## config.mk

```make
export PLATFORM = ihp-sg13g2
export DESIGN_NAME = if_stage
export DESIGN_NICKNAME = d
export VERILOG_FILES = /design/src/rtl/if_stage.sv
export SDC_FILE = /design/constraint.sdc
export NUM_CORES = 1
export LEC_CHECK = 0
export BUFFER_PORTS_ARGS = -buffer_cell sg13g2_buf_2
export CORE_MARGIN = 20
export CORE_UTILIZATION = 55
export DETAILED_ROUTE_END_ITERATION = 8
export GPL_ROUTABILITY_DRIVEN = 0
export PLACE_DENSITY = 0.88
export SLEW_MARGIN = 40
export SYNTH_ARGS = -nofsm -noshare
export SYNTH_HDL_FRONTEND = slang
export SYNTH_SLANG_ARGS = --single-unit
```

## constraint.sdc

```tcl
create_clock -name clk_i -period 1.8 [get_ports clk_i]
set_input_delay 0.54 -clock clk_i [delete_from_list [all_inputs] [get_ports clk_i]]
set_output_delay 0.54 -clock clk_i [all_outputs]
set_load 0.1 [all_outputs]
```

## src/rtl/if_stage.sv

```systemverilog
// Instruction-fetch stage with IF/ID pipeline register for the 5-stage MIPS pipeline.
// Owns the PC, talks to a wait-stated instruction memory and buffers data caught by a stall.
module if_stage #(
    parameter int unsigned          ADDR_W   = 32,
    parameter logic [ADDR_W-1:0]    RESET_PC = '0
) (
    input  logic              clk_i,
    input  logic              rst_i,
    input  logic              stall_i,
    input  logic              flush_i,
    input  logic [ADDR_W-1:0] branch_target_i,
    output logic              imem_req_o,
    output logic [ADDR_W-1:0] imem_addr_o,
    input  logic              imem_ready_i,
    input  logic [31:0]       imem_rdata_i,
    output logic [ADDR_W-1:0] if_id_pc_o,
    output logic [ADDR_W-1:0] if_id_pc4_o,
    output logic [31:0]       if_id_instr_o,
    output logic              if_id_valid_o,
    output logic              fetch_busy_o
);

    typedef enum logic [0:0] {
        S_FETCH = 1'b0,
        S_HELD  = 1'b1
    } fetchState_t;

    fetchState_t       state, stateNext;
    logic [ADDR_W-1:0] pc, pcNext;
    logic [ADDR_W-1:0] ifIdPc, ifIdPcNext;
    logic [ADDR_W-1:0] ifIdPc4, ifIdPc4Next;
    logic [31:0]       ifIdInstr, ifIdInstrNext;
    logic              ifIdValid, ifIdValidNext;
    logic [31:0]       holdBuf, holdBufNext;

    logic [ADDR_W-1:0] pcPlus4;
    logic [ADDR_W-1:0] alignedTarget;

    assign pcPlus4       = pc + ADDR_W'(4);
    // Word-align the redirect; the low two address bits are never meaningful.
    assign alignedTarget = branch_target_i & ~ADDR_W'(3);

    assign imem_req_o    = (state == S_FETCH) && !rst_i;
    assign imem_addr_o   = pc;
    assign fetch_busy_o  = imem_req_o && !imem_ready_i;

    assign if_id_pc_o    = ifIdPc;
    assign if_id_pc4_o   = ifIdPc4;
    assign if_id_instr_o = ifIdInstr;
    assign if_id_valid_o = ifIdValid;

    always_ff @(posedge clk_i) begin
        if (rst_i) begin
            state     <= S_FETCH;
            pc        <= RESET_PC;
            ifIdPc    <= '0;
            ifIdPc4   <= '0;
            ifIdInstr <= '0;
            ifIdValid <= 1'b0;
            holdBuf   <= '0;
        end else begin
            state     <= stateNext;
            pc        <= pcNext;
            ifIdPc    <= ifIdPcNext;
            ifIdPc4   <= ifIdPc4Next;
            ifIdInstr <= ifIdInstrNext;
            ifIdValid <= ifIdValidNext;
            holdBuf   <= holdBufNext;
        end
    end

    always_comb begin
        stateNext     = state;
        pcNext        = pc;
        ifIdPcNext    = ifIdPc;
        ifIdPc4Next   = ifIdPc4;
        ifIdInstrNext = ifIdInstr;
        ifIdValidNext = ifIdValid;
        holdBufNext   = holdBuf;

        unique case (state)
            S_FETCH: begin
                if (flush_i) begin
                    pcNext        = alignedTarget;
                    ifIdValidNext = 1'b0;
                end else if (stall_i) begin
                    // Data arriving under a stall is parked so the access isn't repeated.
                    if (imem_ready_i) begin
                        holdBufNext = imem_rdata_i;
                        stateNext   = S_HELD;
                    end
                end else if (imem_ready_i) begin
                    ifIdPcNext    = pc;
                    ifIdPc4Next   = pcPlus4;
                    ifIdInstrNext = imem_rdata_i;
                    ifIdValidNext = 1'b1;
                    pcNext        = pcPlus4;
                end else begin
                    ifIdValidNext = 1'b0;
                end
            end
            S_HELD: begin
                if (flush_i) begin
                    holdBufNext   = '0;
                    pcNext        = alignedTarget;
                    ifIdValidNext = 1'b0;
                    stateNext     = S_FETCH;
                end else if (!stall_i) begin
                    ifIdPcNext    = pc;
                    ifIdPc4Next   = pcPlus4;
                    ifIdInstrNext = holdBuf;
                    ifIdValidNext = 1'b1;
                    pcNext        = pcPlus4;
                    stateNext     = S_FETCH;
                end
            end
            default: stateNext = S_FETCH;
        endcase
    end

endmodule

```

## ihp-sg13g2_excerpts/config.mk

```make
# From ihp-sg13g2/config.mk (excerpt)
# A value set with ?= is a default, which the design's own settings replace.
export DONT_USE_CELLS += \
sg13g2_lgcp_1 \
sg13g2_sighold \
sg13g2_slgcp_1 \
sg13g2_dfrbp_2
export IO_PLACER_V ?= Metal2
export IO_PLACER_H ?= Metal3
export MIN_ROUTING_LAYER    ?= Metal2
export MAX_ROUTING_LAYER    ?= Metal5
```

## ihp-sg13g2_excerpts/tech.lef

```lef
# From ihp-sg13g2/lef/sg13g2_tech.lef (excerpt)
LAYER Metal2
  TYPE ROUTING ;
  DIRECTION VERTICAL ;
  PITCH 0.48 ;
  WIDTH 0.20 ;
END Metal2
LAYER Metal3
  TYPE ROUTING ;
  DIRECTION HORIZONTAL ;
  PITCH 0.42 ;
  WIDTH 0.20 ;
END Metal3
LAYER Metal4
  TYPE ROUTING ;
  DIRECTION VERTICAL ;
  PITCH 0.48 ;
  WIDTH 0.20 ;
END Metal4
LAYER Metal5
  TYPE ROUTING ;
  DIRECTION HORIZONTAL ;
  PITCH 0.42 ;
  WIDTH 0.20 ;
END Metal5
# From ihp-sg13g2/lef/sg13g2_stdcell.lef (excerpt)
SITE CoreSite
  CLASS CORE ;
  SIZE 0.48 BY 3.78 ;
END CoreSite
```

## ihp-sg13g2_excerpts/setRC.tcl

```tcl
# From ihp-sg13g2/setRC.tcl (excerpt)
# Resistance in kohm and capacitance in pF, per um of wire. Final timing uses extracted values instead.
set_layer_rc -layer Metal2 -resistance 2.53519E-03 -capacitance 1.69121E-04
set_layer_rc -layer Metal3 -resistance 1.54329E-03 -capacitance 1.82832E-04
set_layer_rc -layer Metal4 -resistance 6.31424E-04 -capacitance 1.66454E-04
set_layer_rc -layer Metal5 -resistance 6.84051E-04 -capacitance 8.57431E-05
set_wire_rc -signal -resistance 2.07259E-03 -capacitance 1.73072E-04
set_wire_rc -clock -resistance 2.48603E-03 -capacitance 1.44812E-04
```

## ihp-sg13g2_excerpts/cells.lib

```liberty
/* Excerpt of the cell library that the flow read, with its values unchanged. It holds, for a
   selection of cell families, the type with the most instances after synthesis (run 1). It also
   covers part of the worst setup path after layout (run 1). Some of that path's arcs have their
   delay table, in full. Everything else is left out. */
/* ihp-sg13g2/lib/sg13g2_stdcell_typ_1p20V_25C.lib */
library (sg13g2_stdcell_typ_1p20V_25C) {
  delay_model : table_lookup;
  capacitive_load_unit (1,pf);
  leakage_power_unit : "1pW";
  time_unit : "1ns";
  voltage_unit : "1V";
  nom_temperature : 25;
  nom_voltage : 1.2;
  operating_conditions (sg13g2_stdcell_typ_1p20V_25C) {
    process : 1;
    temperature : 25;
    voltage : 1.2;
  }
  lu_table_template (TIMING_DELAY_7x7ds1) {
    variable_1 : input_net_transition;
    variable_2 : total_output_net_capacitance;
  }
  cell (sg13g2_a21oi_1) {
    area : 9.072;
    cell_leakage_power : 114.477;
    pin (Y) {
      direction : "output";
      function : "!((A1*A2)+B1)";
    }
    pin (A1) {
      direction : "input";
      capacitance : 0.00301392;
      rise_capacitance : 0.00298592;
      fall_capacitance : 0.00304192;
    }
    pin (A2) {
      direction : "input";
      capacitance : 0.00304949;
      rise_capacitance : 0.00309582;
      fall_capacitance : 0.00300316;
    }
    pin (B1) {
      direction : "input";
      capacitance : 0.00287829;
      rise_capacitance : 0.0029488;
      fall_capacitance : 0.00280779;
    }
  }
  cell (sg13g2_buf_1) {
    area : 7.2576;
    pin (X) {
      direction : "output";
      function : "A";
      timing () {
        related_pin : "A";
        timing_sense : positive_unate;
        timing_type : combinational;
        cell_rise (TIMING_DELAY_7x7ds1) {
          index_1 ("0.0186, 0.0966, 0.174, 0.3294, 0.6408, 1.263, 2.5074");
          index_2 ("0.001, 0.0234, 0.039, 0.0648, 0.108, 0.18, 0.3");
          values ( \
            "0.0497009, 0.115315, 0.158891, 0.230819, 0.350969, 0.551218, 0.884669", \
            "0.0829743, 0.149228, 0.192875, 0.26469, 0.385024, 0.585176, 0.91895", \
            "0.103788, 0.170779, 0.214343, 0.286279, 0.406452, 0.606907, 0.940268", \
            "0.132908, 0.202704, 0.246186, 0.317797, 0.437829, 0.63809, 0.971759", \
            "0.172056, 0.249008, 0.292117, 0.363637, 0.483223, 0.683356, 1.01661", \
            "0.224761, 0.315172, 0.358203, 0.429152, 0.5489, 0.747993, 1.08054", \
            "0.295565, 0.406667, 0.45348, 0.525325, 0.64542, 0.845755, 1.1786" \
          );
        }
      }
    }
    pin (A) {
      direction : "input";
      capacitance : 0.00226339;
      rise_capacitance : 0.00229273;
      fall_capacitance : 0.00223405;
    }
  }
  cell (sg13g2_dfrbpq_1) {
    area : 48.9888;
    cell_leakage_power : 510.516;
    pin (Q) {
      direction : "output";
      function : "IQ";
      timing () {
        related_pin : "CLK";
        timing_sense : non_unate;
        timing_type : rising_edge;
        cell_rise (TIMING_DELAY_7x7ds1) {
          index_1 ("0.0186, 0.0966, 0.174, 0.3294, 0.6408, 1.263, 2.5074");
          index_2 ("0.001, 0.0234, 0.039, 0.0648, 0.108, 0.18, 0.3");
          values ( \
            "0.156312, 0.221556, 0.264872, 0.336742, 0.456284, 0.655461, 0.98727", \
            "0.193883, 0.259702, 0.303134, 0.374646, 0.494267, 0.693571, 1.02603", \
            "0.219552, 0.28525, 0.328671, 0.400172, 0.519756, 0.718981, 1.05283", \
            "0.258003, 0.323679, 0.367198, 0.438686, 0.558207, 0.75734, 1.0894", \
            "0.313349, 0.378983, 0.422406, 0.494019, 0.613563, 0.812697, 1.14462", \
            "0.389671, 0.455303, 0.498808, 0.570266, 0.689911, 0.889149, 1.22102", \
            "0.492522, 0.55849, 0.601935, 0.673454, 0.793027, 0.992345, 1.32417" \
          );
        }
      }
    }
    pin (CLK) {
      direction : "input";
      capacitance : 0.00276968;
      rise_capacitance : 0.00296935;
      fall_capacitance : 0.00253673;
    }
    pin (D) {
      direction : "input";
      capacitance : 0.00141962;
      rise_capacitance : 0.00140953;
      fall_capacitance : 0.00142972;
    }
    pin (RESET_B) {
      direction : "input";
      capacitance : 0.00508666;
      rise_capacitance : 0.00509659;
      fall_capacitance : 0.00507838;
    }
    ff (IQ,IQN) {
      clear : "RESET_B'";
      clocked_on : "CLK";
      next_state : "D";
    }
  }
  cell (sg13g2_nor2_1) {
    area : 7.2576;
    cell_leakage_power : 82.9235;
    pin (Y) {
      direction : "output";
      function : "!(A+B)";
    }
    pin (A) {
      direction : "input";
      capacitance : 0.00304068;
      rise_capacitance : 0.00301218;
      fall_capacitance : 0.00306918;
    }
    pin (B) {
      direction : "input";
      capacitance : 0.00291906;
      rise_capacitance : 0.00299277;
      fall_capacitance : 0.00284534;
    }
  }
}
```

Cells and area after synthesis (run 1), for the excerpt's cell types
cells by type
  cell                           number  area of all instances (µm²)
  dfrbpq_1                       156     7,642.3
  nor2_1                         128     929.0
  a21oi_1                        88      798.3
  buf_1                          39      283.0
  types not in the excerpt (32)  430     4,914.0
  total                          841     14,566.6

Cell delays on the worst setup path of the routed design (run 1)
With extracted wires. A load is pins plus wire; the timer also models wire resistance, so a delay can differ from the table's value at that load.

launch
  path type = register -> output
  launch clock arrival = 0.3677 ns

arcs
  cell      timing arc  transitions   input wire delay (ns)  input transition (ns)  fanout  load capacitance (pF)  arc delay (ns)
  dfrbpq_1  CLK to Q    rise to rise  0.0000                 0.0252                 8       0.0471                 0.2898
  buf_1     A to X      rise to rise  0.0016                 0.1956                 8       0.0532                 0.2573
  nor2_2    B to Y      rise to fall  0.0014                 0.2215                 1       0.0180                 0.1066
  buf_16    A to X      fall to fall  0.0002                 0.0769                 1       0.1024                 0.1084

end of the path
  arrival time = 1.1345 ns
  required time = 1.2600 ns
  slack = 0.1255 ns

==> metrics.cfg, run 1 <==
[clocking]
h-tree-depth=5
cts_tree=built
cts_resized=0
cts_buffers=49
cts.sink_count=156
clockBufferDepth=3
insertion_delay_ns=0.37
root_buffer=buf_8
cts_setup_buffers=0
path_clk_slew_ns=0.03
cts_hold_buffers=0

[setup_path]
critPathCaptureType=output pin
worstSetupPathType=flop to output pin
path_cells=buf_1 > nor2_2 > buf_16
cp.arrival_ns=1.13
critPathMaxStageDelay_ns=0.29
worstSetupStartpointType=flop
worstPathRequired_ns=1.26
path_delay_family=buffers and inverters
crit_fanout=8
worst-path-buf-inv=2
slowest_stage=dfrbpq_1

[detailed_routing]
drc=0
drt_wl_total_mm=33.53
drtIter0Drc=427
dr.pass1.iters=5
viasPerCell=5.607
wl_per_cell_um=26.53
routed-wl-metal4_um=959
ant_nets=0
wl_metal2_mm=17.65
dr_wl_metal3_mm=14.91
num_vias=7087

[global_route]
grtUsageTotal_pct=10.75
grt-ovfl-total=0
grt_pass1_wl_mm=50.80
antenna_found_initial=0
grt_pass1_vias=7243
grt_max_degree=17

[pwr]
seq_power_share_pct=50.4
power_density_nw_per_um2=520.0
switching_share_pct=20.84
intPower_mw=7.786
peakVddDrop_v=0.006638
p_clk_share_pct=38.8
power.leakage_nw=563.7
pwr-share-comb_pct=10.8
p_switching_mw=2.049

[synth]
ys_warn_count=1
synth_cell_type_count=36
ys.flop_type=dfrbpq_1
yosysTopAreaCell=dfrbpq_1
synth-seq-cells=156
syn_area_per_cell_um2=17.32
netlist_top_cells_area=dfrbpq_1 52%, nor2_1 6.4%, a21oi_1 5.5%, mux2_1 4.0%, nand2_1 3.4%
syn_area_um2=14570
synth_top_area_share_pct=52.46
netlist_instances=841
ys_seq_area_share_pct=52.46

[timing]
worst_slew_pin_slew_ns=0.2738
setup_violations=0
min_period_ns=1.674
drv_fanout=1
hold_viol=0
rsz0062_at_grt=no
min_period_over_period_pct=93.03
fin_tns_setup_ns=0
skew_ns=0.005015
fin_hold_ws_ns=0.2963
fmax_ghz=0.5972
relSlewSlack_pct=89.08
timing.final.max_slew_violations=0

[die]
core_um2=25760
tapCellCount=0
ios=200
rows=42
initial_core_util_pct=56.56
fp.dieH_um=202.8
die_area_um2=41110
die_x_um=202.8

[run_status]
status=finished with violations
violations=fanout limit

[place]
hpwlAfterDp_mm=25.97
dp_cells=1211
io_buffers=191

[final_layout]
final_cells=1264
n_antenna_cell=0
fin_nets=1331
syn_to_final_growth_pct=29.83
layout_common_cells=199 x buf_2, 156 x dfrbpq_1, 156 x tiehi
final_common_cell=buf_2
layout-drive-gt1-share_pct=21.44

[flow_run]
maxCapViolations=0

[hold_path]
min_path_type=flop to flop

-- synthesized netlist by cell type, drive strengths merged (3+ instances only) --
cell type / n
nor2: 129
xor2: 26
nor3: 48
and3: 6
buf: 92
and2: 3
a21oi: 89
nand3: 21
mux2: 32
nand4: 18
inv: 12
a22oi: 32
o21ai: 48
dfrbpq: 156
xnor2: 30
nand2: 69
and4: 6
nor4: 14
-- power by group through the flow --
| stage | registers (mW) | clock network (mW) | logic [mW] |
|---|---|---|---|
| floorplan | 5.39 | 0 | 0.386 |
| global placement | 4.99 | 0 | 1.03 |
| detailed placement | 4.99 | 0 | 1.05 |
| CTS | 4.96 | 3.84 | 1.05 |
| global route | 4.97 | 4.00 | 1.13 |
| finish | 4.96 | 3.82 | 1.06 |
-- flip-flops by register name (all words and copies together), names as in the netlist --
| name | cells |
|---|---|
| holdBuf | 32 |
| if_id_instr_o | 32 |
| imem_addr_o | 30 |
| state | 1 |
| if_id_pc_o | 30 |
| if_id_valid_o | 1 |
| if_id_pc4_o | 30 |
-- tightest hold or removal path, stage by stage, from the launching register on --
cell      delay, ns
dfrbpq_1       0.17
nand2_1        0.03
a21oi_1        0.05
-- kinds of logic after synthesis --
kind of cell,synth area share (%)
XOR/XNOR,5.580
flip-flops,52.46
AO/OA/AOI/OAI,11.23
buffers and inverters,8.171
multiplexers,3.986
other,0.09965
AND/OR/NAND/NOR,18.47
-- through the flow --
stage / setup WS (ns) / cell area (um2) / power [mW] / utilization, %
after floorplan: -0.01448 / 15750 / 5.779 / -
final: 0.1255 / 18910 / 9.836 / 73.43
after CTS: 0.09931 / 18910 / 9.851 / 73.43
after global routing: 0.01076 / 18910 / 10.09 / 73.43
after global placement: 0.09763 / 17390 / 6.019 / 67.50
after detailed placement: 0.07357 / 17390 / 6.040 / 67.50
-- per-layer routing --
layer	global-route usage (%)	part of all wire, %	vias to the layer above
Metal4	0.07488	2.9	2
Metal3	16.75	44	171
Metal5	0	0.0030	-
Metal2	27.35	53	3236
Metal1	-	-	3678
-- layout make-up --
cell class	instances	area, um2
Clock buffer	49	1504
Fill cell	1112	6844
Tie cell	162	1176
Clock inverter	4	21.77
Timing Repair Buffer	304	2765
Inverter	12	72.58
Multi-Input combinational cell	577	5732
Sequential cell	156	7642
-- final timing paths --
check | start | end | slack (ns) | depth (start not counted)
setup / recovery | state | imem_req_o | 0.13 | 3
hold / removal | if_id_pc_o[21] | if_id_pc_o[21] | 0.30 | 2
setup reg to reg | imem_addr_o[4] | imem_addr_o[30] | 0.27 | 6
hold reg to reg | if_id_pc_o[21] | if_id_pc_o[21] | 0.30 | 2
(Power assumes the default switching activity.)
==> run 2: changes to the inputs <==
--- a/config.mk
+++ b/config.mk
@@ -5,12 +5,12 @@
 export SDC_FILE = /design/constraint.sdc
 export NUM_CORES = 1
 export LEC_CHECK = 0
-export BUFFER_PORTS_ARGS = -buffer_cell sg13g2_buf_2
 export CORE_MARGIN = 20
-export CORE_UTILIZATION = 55
+export CORE_UTILIZATION = 60
 export DETAILED_ROUTE_END_ITERATION = 8
+export DONT_BUFFER_PORTS = 1
 export GPL_ROUTABILITY_DRIVEN = 0
-export PLACE_DENSITY = 0.88
+export PLACE_DENSITY = 0.85
 export SLEW_MARGIN = 40
 export SYNTH_ARGS = -nofsm -noshare
 export SYNTH_HDL_FRONTEND = slang
==> run 2 against run 1 <==
Against the previous run: clock power barely moved; maximum frequency rose by 2.2%; via count fell by 7.9%; total power fell by 1.8%; design area fell by 9.3%; the run still ends with fanout limit unresolved; flip-flop and latch count did not move; wire length fell by 4.8%; combinational power fell by 43%.
==> metrics.cfg, run 2 (synthesis gave the netlist of run 1 again) <==
[run_status]
status=finished with violations
violations=fanout limit

[timing]
setup_violations=0  ; unchanged
min_period_over_period_pct=91.01  ; -2.0 points
rsz0062_at_grt=no
skew_ns=0.005518  ; +0.0005028 ns
hold_viol=0  ; unchanged
timing.final.max_slew_violations=0  ; unchanged
relSlewSlack_pct=76.97  ; -12 points
drv_fanout=1  ; unchanged
min_period_ns=1.638  ; -0.03623 ns
worst_slew_pin_slew_ns=0.5774  ; +0.3036 ns
fmax_ghz=0.6104  ; +2.2%
fin_tns_setup_ns=0  ; unchanged

[final_layout]
n_antenna_cell=0  ; unchanged
layout-drive-gt1-share_pct=7.985  ; -13 points
fin_nets=1144  ; -14%
final_cells=1077  ; -15%
syn_to_final_growth_pct=17.75
layout_common_cells=156 x dfrbpq_1, 156 x tiehi, 127 x nor2_1

[setup_path]
worstSetupStartpointType=flop
worst-path-buf-inv=2  ; unchanged
cp.arrival_ns=1.10  ; -0.03 ns
crit_fanout=8  ; unchanged
critPathMaxStageDelay_ns=0.22  ; -0.07 ns
worstSetupPathType=flop to output pin
path_delay_family=buffers and inverters
path_cells=buf_1 > nor3_2 > buf_4
slowest_stage=dfrbpq_1
critPathCaptureType=output pin
worstPathRequired_ns=1.26  ; about the same

[die]
ios=200  ; unchanged
tapCellCount=0  ; unchanged
fp.dieH_um=195.8  ; -3.4%
die_area_um2=38350  ; -6.7%
rows=40  ; -4.8%
die_x_um=195.8  ; -3.4%
initial_core_util_pct=61.95  ; +5.4 points
core_um2=23510  ; -8.7%

[clocking]
clockBufferDepth=3  ; unchanged
cts_setup_buffers=0  ; unchanged
insertion_delay_ns=0.37  ; about the same
cts.sink_count=156  ; unchanged
root_buffer=buf_8
h-tree-depth=5  ; unchanged
cts_buffers=49  ; unchanged
path_clk_slew_ns=0.03  ; about the same
cts_resized=0  ; unchanged
cts_tree=built
cts_hold_buffers=0  ; unchanged

[global_route]
grtUsageTotal_pct=10.93  ; +0.18 points
grt_max_degree=111  ; +94
grt_pass1_vias=6546  ; -9.6%
grt-ovfl-total=0  ; unchanged
grt_pass1_wl_mm=48.09  ; -5.3%
antenna_found_initial=0  ; unchanged

[pwr]
peakVddDrop_v=0.01644  ; +150%
power_density_nw_per_um2=563.1  ; +8.3%
power.leakage_nw=506.1  ; -10%

[place]
hpwlAfterDp_mm=24.01  ; -7.5%
io_buffers=0  ; -100%
dp_cells=1024  ; -15%

[detailed_routing]
drc=0  ; unchanged
num_vias=6530  ; -7.9%
ant_nets=0  ; unchanged
wl_per_cell_um=29.64  ; +12%
dr.pass1.iters=4  ; -1
drt_wl_total_mm=31.92  ; -4.8%
drtIter0Drc=400  ; -6.3%
viasPerCell=6.063  ; +8.1%

[flow_run]
maxCapViolations=0  ; unchanged

[hold_path]
min_path_type=input pin to flop

-- run 2: cell count changes in the layout (fill, tap and decap cells not counted) --
cell    previous run  this run
buf_16            18        16
buf_2            199        15
buf_1             95        93
buf_4              1         2
-- run 2: path summary, 6_finish.rpt --
kind                   from         endpoint  slack [ns]  depth (start not counted)
min                   rst_i   if_id_pc_o[21]        0.23                          1
max                   state     fetch_busy_o        0.16                          3
min reg2reg      holdBuf[1]       holdBuf[1]        0.30                          2
max reg2reg  imem_addr_o[5]  if_id_pc4_o[29]        0.17                          7
-- run 2: power by group --
part	internal (mW)	switching [mW]
logic	0.164	0.438
clock network	2.64	1.17
registers	4.88	0.368
total	7.68	1.98
-- run 2: final cells by class --
type                    count  area [um2]
inverters                  12       72.58
fillers                  1019        6361
repair buffers            117        1005
flip-flops and latches    156        7642
clock inverters             4       21.77
clock buffers              49        1504
multi-input cells         577        5732
tie cells                 162        1176
-- run 2: per-layer routing --
layer | GRT usage [%] | routed length [um] | vias to the layer above | share of wire, %
Metal1 | - | - | 3315 | -
Metal2 | 28.09 | 16810 | 3008 | 53
Metal3 | 16.73 | 13960 | 196 | 44
Metal4 | 0.2531 | 1110 | 11 | 3.5
Metal5 | 0 | 45 | - | 0.14
-- run 2: per-stage QoR --
stage               total power [mW]  instance area [um2]  hold WS [ns]  util, %  setup WS [ns]
finish                         9.658                17150        0.2316    72.95         0.1617
global route                   9.908                17150        0.2275    72.95        0.06167
CTS                            9.671                17150        0.2552    72.95         0.1331
detailed placement             5.872                15630        0.2943    66.46         0.1710
global placement               5.855                15620        0.2903    66.43         0.1823
floorplan                      5.779                15750        0.2813        -       -0.01448
